**src/rtl/data_mem_copy_engine.sv**
```systemverilog
// Word-by-word block copier driving the data-memory manager port.
// Each word costs READ -> WAIT -> WRITE; bank 3 (addr[17:16] == 2'b11) is never touched.
module data_mem_copy_engine #(
    parameter int unsigned LEN_W = 16
) (
    input  logic             CLK,
    input  logic             RST,
    input  logic             start_i,
    input  logic [31:0]      src_i,
    input  logic [31:0]      dst_i,
    input  logic [LEN_W-1:0] len_i,
    input  logic [31:0]      mem_data_i,
    output logic [31:0]      mem_addr_o,
    output logic [31:0]      mem_data_o,
    output logic             mem_wren_o,
    output logic             busy_o,
    output logic             done_o,
    output logic             err_o
);

    typedef enum logic [2:0] {
        S_IDLE,
        S_READ,
        S_WAIT,
        S_WRITE,
        S_FIN
    } state_t;

    state_t           r_state;
    logic [31:0]      r_src;
    logic [31:0]      r_dst;
    logic [LEN_W-1:0] r_cnt;
    logic [31:0]      r_buf;
    logic [31:0]      r_addr;
    logic             r_wren;
    logic             r_busy;
    logic             r_done;
    logic             r_err;

    logic [31:0] w_src_nxt;
    logic [31:0] w_dst_nxt;
    logic        w_start_bad;
    logic        w_next_bad;

    assign w_src_nxt   = r_src + 32'd1;
    assign w_dst_nxt   = r_dst + 32'd1;
    assign w_start_bad = (src_i[17:16] == 2'b11) || (dst_i[17:16] == 2'b11);
    assign w_next_bad  = (w_src_nxt[17:16] == 2'b11) || (w_dst_nxt[17:16] == 2'b11);

    // Outputs are registered for the state being entered, so the address is
    // already on the bus during READ and the write strobe during WRITE.
    always_ff @(posedge CLK) begin
        if (RST) begin
            r_state <= S_IDLE;
            r_src   <= '0;
            r_dst   <= '0;
            r_cnt   <= '0;
            r_buf   <= '0;
            r_addr  <= '0;
            r_wren  <= 1'b0;
            r_busy  <= 1'b0;
            r_done  <= 1'b0;
            r_err   <= 1'b0;
        end else begin
            r_done <= 1'b0;
            r_wren <= 1'b0;
            case (r_state)
                S_IDLE: begin
                    if (start_i) begin
                        r_src  <= src_i;
                        r_dst  <= dst_i;
                        r_cnt  <= len_i;
                        r_err  <= 1'b0;
                        r_busy <= 1'b1;
                        if (len_i == '0) begin
                            r_state <= S_FIN;
                            r_done  <= 1'b1;
                        end else if (w_start_bad) begin
                            r_err   <= 1'b1;
                            r_state <= S_FIN;
                            r_done  <= 1'b1;
                        end else begin
                            r_addr  <= src_i;
                            r_state <= S_READ;
                        end
                    end
                end
                S_READ: begin
                    r_state <= S_WAIT;
                end
                S_WAIT: begin
                    r_buf   <= mem_data_i;
                    r_addr  <= r_dst;
                    r_wren  <= 1'b1;
                    r_state <= S_WRITE;
                end
                S_WRITE: begin
                    r_src <= w_src_nxt;
                    r_dst <= w_dst_nxt;
                    r_cnt <= r_cnt - LEN_W'(1);
                    if (r_cnt == LEN_W'(1)) begin
                        r_state <= S_FIN;
                        r_done  <= 1'b1;
                    end else if (w_next_bad) begin
                        r_err   <= 1'b1;
                        r_state <= S_FIN;
                        r_done  <= 1'b1;
                    end else begin
                        r_addr  <= w_src_nxt;
                        r_state <= S_READ;
                    end
                end
                S_FIN: begin
                    r_busy  <= 1'b0;
                    r_state <= S_IDLE;
                end
                default: begin
                    r_busy  <= 1'b0;
                    r_state <= S_IDLE;
                end
            endcase
        end
    end

    assign mem_addr_o = r_addr;
    assign mem_data_o = r_buf;
    assign mem_wren_o = r_wren;
    assign busy_o     = r_busy;
    assign done_o     = r_done;
    assign err_o      = r_err;

endmodule

```
**config.mk**
```make
export PLATFORM = ihp-sg13g2
export DESIGN_NAME = data_mem_copy_engine
export DESIGN_NICKNAME = d
export VERILOG_FILES = /design/src/rtl/data_mem_copy_engine.sv
export SDC_FILE = /design/constraint.sdc
export NUM_CORES = 1
export LEC_CHECK = 0
export BUFFER_PORTS_ARGS = -buffer_cell sg13g2_buf_2
export CAP_MARGIN = 20
export CELL_PAD_IN_SITES_DETAIL_PLACEMENT = 1
export CELL_PAD_IN_SITES_GLOBAL_PLACEMENT = 1
export CORE_UTILIZATION = 40
export CTS_CLUSTER_DIAMETER = 120
export CTS_CLUSTER_SIZE = 4
export DETAILED_ROUTE_END_ITERATION = 10
export GPL_ROUTABILITY_DRIVEN = 0
export PLACE_DENSITY = 0.9
export REMOVE_ABC_BUFFERS = 1
export SYNTH_ARGS = -nofsm -noshare
export SYNTH_HDL_FRONTEND = slang
export SYNTH_SLANG_ARGS = --single-unit
```
**constraint.sdc**
```tcl
create_clock -name CLK -period 1.6 [get_ports CLK]
set_input_delay 0.32 -clock CLK [delete_from_list [all_inputs] [get_ports CLK]]
set_output_delay 0.32 -clock CLK [all_outputs]
set_load 0.02 [all_outputs]
```
==> summary.md, run 1 <==
| Metric | Value |
|---|---|
| Avg WL per Cell | `32.9 microns` |
| Dominant cell type by count on the critical path | `a221oi_1` |
| Slowest stage cell, crit path | `and4_1` |
| Area used by sequential logic in the layout | `approximately 0.0074 sq mm` |
| Per-instance average area after synthesis | `15.2 sq um` |
| Taps Inserted | `0` |
| DRC Markers | `0` |
| CTS Hold Bufs | `0` |
| Area of the core region | `0.0403 sq mm` |
| Arrival time of data at the critical path endpoint | `1.99 ns` |
| Post-route cell area | `0.0219 sq mm` |
| Fill cell total of the finished layout | `2817` |
| Antenna violations before repair | `0` |
| Number of distinct library cell variants in the gate-level netlist after synthesis | `35` |
| Crit end category | `flop` |
| Fin Clk Skew | `0.0121 ns` |
| Cell area after technology mapping | `approximately 0.016 sq mm` |
| Vert. Die Dim | `around 240 microns` |
| Post-synthesis sequential area ratio | `45.4%` |
| Vias after detailed routing | `slightly above 10000` |
| Crit-path cells | `and4_1 > buf_2 > nand3_1 > buf_4 > or4_1 > buf_8 > nor2_2 > nand2b_1 > a221oi_1 > a221oi_1` |
| Violations in the final reports | `max-fanout violations, negative setup slack` |
| Setup repair after global routing missed its margin | `yes` |
| Category of the most critical setup path | `reg2reg` |
| Gate family responsible for the most delay along the worst path | `simple AND/OR/NAND/NOR gates` |
| Violation count after the first detailed-route iteration | `905` |
| IO Port Bufs | `182` |
| Ratio of cells with drive above 1 in the final layout | `a little over a fifth` |
| Count of buffering cells on the critical path with inverters included | `3` |
| Yosys synthesis warning count | `1` |
| Internal power | `9.99 mW` |
| Total power | `13.4 mW` |
| Max-fanout violation count | `1` |
| PD cells | `610 mW/mm^2` |
| CTS H-tree depth | `5` |
| Cell types occupying the most area after synthesis | `dfrbpq_1 45%, a221oi_1 7.7%, a21oi_1 6.5%` |
| Largest net degree at the start of global routing | `17` |
| Worst-Margin Slew | `0.360 ns` |
| Via count of the first global-routing pass | `10200` |
| Most frequent cell after synthesis | `dfrbpq_1` |
| Peak fanout along the critical path | `5` |
| Clock Path Buffers | `3` |
| Post-DP HPWL | `38000 microns` |
| Initial core utilization | `40.4%` |
| Area leader, netlist | `dfrbpq_1` |
| Clock tree from TritonCTS | `built` |
| Result of the run | `finished with violations` |
| Vias per Instance | `6.45` |
| Net switching power | `3.38 mW` |
| Total Neg Setup Slack | `-3.16 ns` |
| Area of combinational cells with multiple inputs | `~0.0078 sq mm` |
| Worst Path Required | `1.83 ns` |
| Register bit count reported by yosys | `about 150` |
| Most common library cells after synthesis | `151 x dfrbpq_1, 127 x nand2_1, 127 x nor2_1` |
| Startpoint kind of the worst setup timing path | `flop` |
| Logic depth of the worst register-to-register path | `10` |
| Number of inserted diodes | `0` |
| Logic gate share of total power | `a little over a fifth` |
| All-layer global routing usage | `between 10% and 20%` |
| Nets@finish | `roughly 1700` |
| Area Growth Syn to Fin | `34.7%` |
| First-pass DRT Iterations | `5` |
| Worst hold margin | `0.114 ns` |
| Leakage dissipation | `1100 nW` |
| Width of the die | `237 microns` |
| Number of instances in the synthesized netlist | `1074` |
| Max-cap violations | `0` |
| Clock latency reported for the late side of the worst-skew pair | `0.38 ns` |
| Final number of setup-violating endpoints | `37` |
| Max VDD drop | `0.0135 V` |
| Cts bufs inserted | `49` |
| Share of the synthesized area in the top cell type | `45.4%` |
| Number of placed I/O pins | `around 180` |
| First-pass GRT wire length | `76900 microns` |
| Maximum clock rate | `around 570 MHz` |
| Worst setup path startpoint | `r_src[2]` |
| Clock group share of total power | `between 30% and 40%` |
| Number of hold violations in the final report | `0` |
| Critical register-to-register path endpoint | `mem_addr_o[30]` |
| Remaining global-route overflow | `0` |
| Placed standard-cell area | `0.0199 sq mm` |
| Clock Root Buffer | `buf_8` |
| Max-Slew Margin vs Limit | `a little under nine tenths` |
| Flop-to-flop setup slack | `-0.15 ns` |
| Number of nets with antenna violations after routing | `0` |
| Sequential Power Share | `a little under half` |
| Final worst path period share | `110%` |
| Total number of cells along the worst setup path | `10` |
| Clock slew at the register clock pins of the worst setup and hold paths | `~0.030 ns` |
| Num rows | `53` |
| Sum of routed wire length over all layers | `around 52000 microns` |
| Clock period minus worst slack | `1.75 ns` |
| Minimum setup slack in the final design | `-0.153 ns` |
| CTS sink cnt | `151` |
| Die outline area | `0.0561 sq mm` |
| Worst Setup EP | `mem_addr_o[30]` |
| Pins over their slew limit | `0` |
| Proportion of total power due to net switching | `25.2%` |
| Longest individual stage delay on the worst path | `0.21 ns` |
| Min-delay worst type | `in2reg` |
| Worst R2R Start | `r_src[2]` |
| Most instantiated flip-flop cell in the synthesis netlist | `dfrbpq_1` |
cell usage in the layout (no fill, tap or decap), types with 19 or more instances in the layout:
cell        n
buf_2     215
buf_1     179
tiehi     151
dfrbpq_1  148
nor2_1    124
nand2_1   123
a21oi_1   112
a221oi_1   86
o21ai_1    60
buf_8      49
a22oi_1    36
nor3_1     34
and2_1     33
inv_1      29
nand3_1    28
xnor2_1    19
buf_16     19
sequential cells by signal (all words and copies together) (netlist names):
name        flops
err_o           1
r_cnt          16
r_state         3
mem_wren_o      1
done_o          1
busy_o          1
r_src          32
mem_data_o     32
r_dst          32
mem_addr_o     32
cells by family (layout without fill, tap and decap cells):
group | Yosys count | after routing | synth area share, %
AO/OA/AOI/OAI | 311 | 311 | 20.9
flip-flops | 151 | 151 | 45.4
XOR/XNOR | 29 | 29 | 2.59
multiplexers | 6 | 6 | 0.680
buffers and inverters | 139 | 508 | 7.45
AND/OR/NAND/NOR | 437 | 437 | 22.9
other | 1 | 151 | 0.0446
routing by layer:
metal	up-vias	part of all wire, %	GRT usage (%)	wire length [microns]
Metal5	-	0.26	0	135
Metal4	13	8.2	1.26	4300
Metal3	531	40	16.8	20700
Metal2	4873	52	31.2	27200
Metal1	4852	-	-	-
what timing repair did:
action,in CTS,in global routing
endpoints found under the hold margin,0,0
setup buffers,8,16
pin swaps,9,38
setup endpoints to repair,35,102
resized for setup,15,45
worst reg2reg max path: stages (launching register included):
cell      delay [ns]
dfrbpq_1        0.19
and4_1          0.21
buf_2           0.11
nand3_1         0.11
buf_4           0.13
or4_1           0.21
buf_8           0.10
nor2_2          0.12
nand2b_1        0.10
a221oi_1        0.21
a221oi_1        0.12
power groups by stage:
stage | combinational, mW | clock, mW | sequential (mW)
finish | 2.84 | 4.39 | 6.14
global route | 3.08 | 4.60 | 6.18
CTS | 2.71 | 4.40 | 6.12
detailed placement | 2.59 | 0 | 6.15
global placement | 2.49 | 0 | 6.13
floorplan | 1.12 | 0 | 6.31
layout make-up:
class	count	share of cell area, %
Multi-Input combinational cell	783	35.4
Inverter	20	0.496
Clock inverter	9	0.223
Sequential cell	151	33.7
Tie cell	151	5.00
Timing Repair Buffer	430	18.3
Clock buffer	49	6.86
worst min path at each step:
stage                         startpoint              to  cells past startpoint
after CTS                  mem_data_i[2]   mem_data_o[2]                      3
after floorplan                r_cnt[11]       r_cnt[11]                      2
after global routing      mem_data_i[16]  mem_data_o[16]                      3
after global placement    mem_data_o[19]  mem_data_o[19]                      2
after detailed placement  mem_data_o[27]  mem_data_o[27]                      2
final                      mem_data_i[2]   mem_data_o[2]                      3
metrics by stage:
step           worst slack (ns)  utilization (%)  cells
3_5_place_dp             -0.138             49.3   1512
4_1_cts                 -0.0536             53.6   1578
6_report                 -0.153             54.4   1593
5_1_grt                  -0.226             54.4   1593
2_1_floorplan             -1.70                -   1105
3_3_place_gp            -0.0575             49.3   1511
(Power assumes the default switching activity.)
==> run 2, diff against run 1 <==
PLACE_DENSITY = 0.77   (was 0.9)
==> summary.md, run 2 (synthesized netlist as in run 1, its figures left out) <==
| Metric | Value |
|---|---|
| Result of the run | `finished with violations` |
| Violations in the final reports | `max-fanout violations, negative setup slack` |
| Critical register-to-register path endpoint | `mem_addr_o[24]` |
| Fin Clk Skew | `around 0.0082 ns` |
| Most common library cell in the layout ignoring fill and taps | `buf_2` |
| Ratio of cells with drive above 1 in the final layout | `20.9%` |
| Leakage dissipation | `1090 nW` |
| First-pass GRT wire length | `71000 microns` |
| Worst-Margin Slew | `0.310 ns` |
| Startpoint kind of the worst setup timing path | `flop` |
| Vert. Die Dim | `237 microns` |
| Area of the core region | `around 0.040 sq mm` |
| Maximum clock rate | `between 600 and 700 MHz` |
| CTS H-tree depth | `5` |
| Min-delay worst type | `in2reg` |
| CTS Hold Bufs | `0` |
| Number of inserted diodes | `0` |
| Clock latency reported for the late side of the worst-skew pair | `0.38 ns` |
| Number of hold violations in the final report | `0` |
| Share of the core filled with cells in the final layout | `54.8%` |
| CTS sink cnt | `151` |
| DRC Markers | `0` |
| Via count of the first global-routing pass | `9995` |
| Num rows | `between 50 and 60` |
| Flop-to-flop setup slack | `-0.06 ns` |
| Sum of routed wire length over all layers | `47700 microns` |
| Minimum setup slack in the final design | `-0.0614 ns` |
| Total power | `13.2 mW` |
| Max VDD drop | `0.0132 V` |
| Worst Path Required | `1.84 ns` |
| Nets@finish | `1729` |
| Largest net degree at the start of global routing | `17` |
| Crit end category | `flop` |
| Remaining global-route overflow | `0` |
| Taps Inserted | `0` |
| PD cells | `599 mW/mm^2` |
| Placed standard-cell area | `about 0.020 sq mm` |
| Clock tree from TritonCTS | `built` |
| Clock Path Buffers | `3` |
| First-pass DRT Iterations | `5` |
| Capture endpoint of the worst hold path | `mem_data_o[10]` |
| Violation count after the first detailed-route iteration | `663` |
| Post-DP HPWL | `approximately 37000 microns` |
| Hold Path Origin | `mem_data_i[10]` |
| Max-fanout violation count | `1` |
| All-layer global routing usage | `10.9%` |
| Arrival time of data at the critical path endpoint | `1.90 ns` |
| Category of the most critical setup path | `reg2reg` |
| Cts bufs inserted | `49` |
| Number of placed I/O pins | `183` |
| IO Port Bufs | `182` |
| Logic depth of the worst register-to-register path | `11` |
| Clock slew at the register clock pins of the worst setup and hold paths | `about 0.03 ns` |
| Worst R2R Start | `r_src[2]` |
| Post-route cell area | `0.0221 sq mm` |
| Final worst path period share | `104%` |
| Post-layout instance count excluding filler cells | `~1600` |
| Max-Slew Margin vs Limit | `87.6%` |
| Width of the die | `roughly 240 microns` |
| Vias per Instance | `about 6` |
| Number of nets with antenna violations after routing | `0` |
| Final number of setup-violating endpoints | `12` |
| Vias after detailed routing | `9657` |
| Commonest cells after routing, fill and taps aside | `228 x buf_2, 205 x buf_1, 151 x tiehi` |
| Area Growth Syn to Fin | `35.5%` |
| Avg WL per Cell | `29.4 microns` |
| Max-cap violations | `0` |
| Cell count of the worst hold path | `3` |
| Antenna violations before repair | `0` |
| Initial core utilization | `between 40% and 50%` |
| Pins over their slew limit | `0` |
| Clock Root Buffer | `buf_8` |
| Setup repair after global routing missed its margin | `yes` |
| Peak fanout along the critical path | `5` |
| Die outline area | `0.0561 sq mm` |
| Cell total after placement | `1523` |
| Clock period minus worst slack | `approximately 1.7 ns` |
## run 2: changes by cell type in the layout (fill, tap and decap cells not counted), sizes merged
cell	change
buf	+28
## run 2: metal layers
metal   global-route usage (%)  share of wire [%]  wire (microns)
Metal4                   0.116                3.5            1690
Metal3                    16.7                 42           20000
Metal5                       0              0.023              11
Metal2                    27.9                 54           26000
## run 2: metrics by stage
step / worst slack (ns) / hold WS [ns] / setup TNS, ns
floorplan: -1.70 / 0.270 / -148.16
global placement: -0.0941 / 0.283 / -2.62
detailed placement: -0.134 / 0.288 / -2.85
CTS: -0.0197 / 0.0660 / -0.0197
global route: -0.162 / 0.0757 / -3.90
finish: -0.0614 / 0.111 / -0.258
## run 2: final cells by class
type	count	area [sq um]
repair buffers	458	4130
fillers	2879	18200
inverters	20	109
flip-flops and latches	151	7400
tie cells	151	1100
clock inverters	9	49.0
multi-input cells	783	7770
clock buffers	49	1500
## run 2: worst max path at each step
stage	slack [ns]	end	start
2_1_floorplan	-1.70	r_cnt[15]	r_state[1]
3_3_place_gp	-0.09	mem_addr_o[14]	len_i[11]
3_5_place_dp	-0.13	mem_addr_o[8]	len_i[11]
4_1_cts	-0.02	mem_addr_o[8]	r_src[0]
5_1_grt	-0.16	r_dst[17]	r_dst[12]
6_report	-0.06	mem_addr_o[24]	r_src[2]
## run 2: what timing repair did
item                       CTS  global route
hold endpoints to repair     0             0
pin swaps                   13            35
setup buffers               20            22
setup endpoints to repair   37            61
resized for setup            7            48
## run 2: power by group
| group | internal [mW] | total (mW) | switching (mW) |
|---|---|---|---|
| sequential | 5.87 | 6.13 | 0.258 |
| clock | 2.98 | 4.35 | 1.37 |
| combinational | 1.13 | 2.74 | 1.61 |
## run 2: worst max-delay path, cell delays in order (launching register included)
cell      delay (ns)
dfrbpq_1        0.18
and4_1          0.20
buf_1           0.09
nand3_1         0.09
buf_4           0.11
or4_1           0.20
buf_8           0.09
buf_2           0.09
nor2_2          0.09
xor2_1          0.14
a221oi_1        0.11
a221oi_1        0.15
==> run 3, diff against run 2 <==
ABC_AREA = 1   (was default)
CORE_UTILIZATION = 39   (was 40)
==> summary.md, run 3 <==
| Metric | Value |
|---|---|
| Result of the run | `finished with violations` |
| Violations in the final reports | `max-fanout violations, negative setup slack` |
| Number of distinct library cell variants in the gate-level netlist after synthesis | `27` |
| Per-instance average area after synthesis | `14.9 sq um` |
| Gate family responsible for the most delay along the worst path | `simple AND/OR/NAND/NOR gates` |
| Most common library cells after synthesis | `178 x a21oi_1, 151 x dfrbpq_1, 117 x o21ai_1` |
| Slowest stage cell, crit path | `dfrbpq_1` |
| Mux contribution to synthesized area | `0%` |
| Flop-to-flop setup slack | `-0.99 ns` |
| Number of placed I/O pins | `around 180` |
| Share of the synthesized area in the top cell type | `approximately half` |
| Cell total after placement | `1477` |
| Largest family of logic cells by synthesized area | `compound AO/OA/AOI/OAI gates` |
| Area Growth Syn to Fin | `49.6%` |
| DRC Markers | `0` |
| Leakage dissipation | `~900 nW` |
| Taps Inserted | `0` |
| Number of inserted diodes | `0` |
| Max VDD drop | `0.0169 V` |
| Clock Path Buffers | `3` |
| Ratio of cells with drive above 1 in the final layout | `26.5%` |
| Cell area after technology mapping | `about 0.015 sq mm` |
| Logic gate share of total power | `18.6%` |
| Number of nets with antenna violations after routing | `0` |
| CTS Hold Bufs | `0` |
| Fin Clk Skew | `0.00672 ns` |
| Number of instances in the synthesized netlist | `about 980` |
| Number of hold violations in the final report | `0` |
| Maximum clock rate | `386 MHz` |
| Worst setup path startpoint | `r_src[0]` |
| Crit-path cells | `nand3_1 > nor2b_1 > nand2_1 > nor2b_1 > nand3_1 > nor2b_1 > nand2_2 > nor2b_2 > nand3_1 > nor2b_2 > nand2_2 > nor2b_2 > nand3_1 > buf_2 > nor3_2 > nand2_2 > nor2_2 > nand2_2 > nor2_2 > o21ai_1 > a21oi_1 > a21oi_1 > nor2_1` |
| Yosys synthesis warning count | `1` |
| Initial core utilization | `between 30 and 40%` |
| Violation count after the first detailed-route iteration | `494` |
| Clock group share of total power | `34.1%` |
| Total number of cells along the worst setup path | `23` |
| Compound-gate portion of the synthesized area | `roughly 25%` |
| Metal2 usage in global routing | `29.2%` |
| Xor/xnor share of the synthesized area | `0.698%` |
| Antenna violations before repair | `0` |
| Setup repair after global routing missed its margin | `yes` |
| CTS H-tree depth | `5` |
| Post-route cell area | `approximately 0.022 sq mm` |
| Register bit count reported by yosys | `151` |
| Post-layout instance count excluding filler cells | `roughly 1600` |
| Max-Slew Margin vs Limit | `86.6%` |
| Most common library cell in the layout ignoring fill and taps | `buf_1` |
| All-layer global routing usage | `11.0%` |
| Area fraction in and, or, nand and nor cells after synthesis | `16.0%` |
| Minimum setup slack in the final design | `-0.992 ns` |
| Via count of the first global-routing pass | `9586` |
| Worst R2R Start | `r_src[0]` |
| Count of buffering cells on the critical path with inverters included | `1` |
| Clock tree from TritonCTS | `built` |
| Worst Setup EP | `mem_addr_o[25]` |
| Max-cap violations | `0` |
| Most instantiated flip-flop cell in the synthesis netlist | `dfrbpq_1` |
| First-pass DRT Iterations | `4` |
| Net switching power | `2.95 mW` |
| Min-delay worst type | `in2reg` |
| Commonest cells after routing, fill and taps aside | `248 x buf_1, 215 x buf_2, 155 x a21oi_1` |
| PD cells | `587 mW/mm^2` |
| Cell types occupying the most area after synthesis | `dfrbpq_1 51%, a21oi_1 11%, o21ai_1 7.3%` |
| Fill cell total of the finished layout | `2580` |
| Proportion of total power due to net switching | `23.1%` |
| Share of the core filled with cells in the final layout | `about three fifths` |
| Remaining global-route overflow | `0` |
| First-pass GRT wire length | `67300 microns` |
| Longest individual stage delay on the worst path | `0.18 ns` |
| Clock slew at the register clock pins of the worst setup and hold paths | `0.03 ns` |
| Total Neg Setup Slack | `-55.01 ns` |
| Vert. Die Dim | `228 microns` |
| Clock period minus worst slack | `between 2 and 3 ns` |
| Cts bufs inserted | `49` |
| Worst-Margin Slew | `0.335 ns` |
| Final number of setup-violating endpoints | `80` |
| Vias after detailed routing | `a little over 9000` |
| Avg WL per Cell | `27.1 microns` |
| Arrival time of data at the critical path endpoint | `around 2.8 ns` |
| Internal power | `about 10 mW` |
| Clock latency reported for the late side of the worst-skew pair | `0.37 ns` |
| Global routing usage on Metal4 | `less than 1%` |
| Sequential Power Share | `47.3%` |
| Max-fanout violation count | `1` |
| Most frequent cell after synthesis | `a21oi_1` |
| Logic depth of the worst register-to-register path | `23` |
| Num rows | `50` |
| Largest net degree at the start of global routing | `17` |
| Nets@finish | `1716` |
| Die outline area | `0.0521 sq mm` |
| Category of the most critical setup path | `reg2reg` |
| Sum of routed wire length over all layers | `43600 microns` |
| Post-synthesis sequential area ratio | `between 50% and 60%` |
| Worst Path Required | `1.85 ns` |
| Peak fanout along the critical path | `3` |
| Total power | `12.8 mW` |
| Global routing usage on Metal3 | `between 10% and 20%` |
| Vias per Instance | `5.66` |
| Area of the core region | `approximately 0.036 sq mm` |
| Critical register-to-register path endpoint | `mem_addr_o[25]` |
| IO Port Bufs | `182` |
| Post-DP HPWL | `31200 microns` |
| Startpoint kind of the worst setup timing path | `flop` |
| Placed standard-cell area | `0.0187 sq mm` |
| Width of the die | `228 microns` |
| Pins over their slew limit | `0` |
| Area leader, netlist | `dfrbpq_1` |
| Global route hottest layer | `Metal2` |
| Final worst path period share | `162%` |
| Clock Root Buffer | `buf_8` |
| Crit end category | `flop` |
| CTS sink cnt | `about 150` |
==> run 3: changes by cell type after synthesis, sizes merged, moves of 15 or more <==
| cell | delta |
|---|---|
| inv | +83 |
| nand2 | -72 |
| a21oi | +62 |
| o21ai | +57 |
| a221oi | -52 |
| nor2 | -50 |
| buf | -46 |
| and2 | -34 |
| xnor2 | -15 |
==> run 3: timing repair <==
item                       4_1_cts  5_1_grt
pin swaps                       33       51
resized for setup              107       88
hold endpoints to repair         0        0
setup endpoints to repair       77      111
setup buffers                  107       73
==> run 3: power by group through the flow <==
stage               sequential (mW)  combinational [mW]  clock, mW
finish                         6.05                2.38       4.37
floorplan                      6.17               0.843          0
CTS                            6.04                2.29       4.40
detailed placement             6.07                1.92          0
global placement               6.06                1.85          0
global route                   6.09                2.62       4.60
==> run 3: cells by family after synthesis <==
group	Yosys count
other cells	1
xor+xnor	7
buf+inv	176
flops	151
compound gates	370
simple gates	271
==> run 3: metrics by stage <==
step	hold slack (ns)	worst slack [ns]
after CTS	0.0929	-0.887
after detailed placement	0.285	-0.921
after global routing	0.0930	-1.22
after floorplan	0.290	-2.81
after global placement	0.279	-0.761
final	0.115	-0.992
==> run 3: worst min path at each step <==
stage,from,to,slack (ns),cells past startpoint
2_1_floorplan,r_cnt[9],r_cnt[9],0.29,2
3_3_place_gp,err_o,err_o,0.28,2
5_1_grt,mem_data_i[20],mem_data_o[20],0.09,3
4_1_cts,mem_data_i[24],mem_data_o[24],0.09,3
3_5_place_dp,err_o,err_o,0.28,2
6_report,mem_data_i[5],mem_data_o[5],0.11,3
==> run 3: cell type report <==
class	instances	area [sq um]	share of cell area (%)
clock buffers	49	1500	6.90
clock inverters	9	49.0	0.225
inverters	103	635	2.91
multi-input cells	648	6490	29.8
flip-flops and latches	151	7400	34.0
tie cells	151	1100	5.03
repair buffers	497	4620	21.2
==> run 3: worst reg2reg max path: stages (launching register included) <==
cell and delay [ns]:
dfrbpq_1 0.18, nand3_1 0.14, nor2b_1 0.11, nand2_1 0.09, nor2b_1 0.09, nand3_1 0.12, nor2b_1 0.12, nand2_2 0.09
nor2b_2 0.07, nand3_1 0.13, nor2b_2 0.10, nand2_2 0.07, nor2b_2 0.08, nand3_1 0.16, buf_2 0.14, nor3_2 0.12
nand2_2 0.08, nor2_2 0.08, nand2_2 0.08, nor2_2 0.11, o21ai_1 0.13, a21oi_1 0.09, a21oi_1 0.05, nor2_1 0.05
==> run 3: per-layer routing <==
layer | routed length [microns] | vias up
Metal3 | 17500 | 215
Metal1 | - | 4648
Metal4 | 1380 | 0
Metal5 | 0 | -
Metal2 | 24700 | 4232
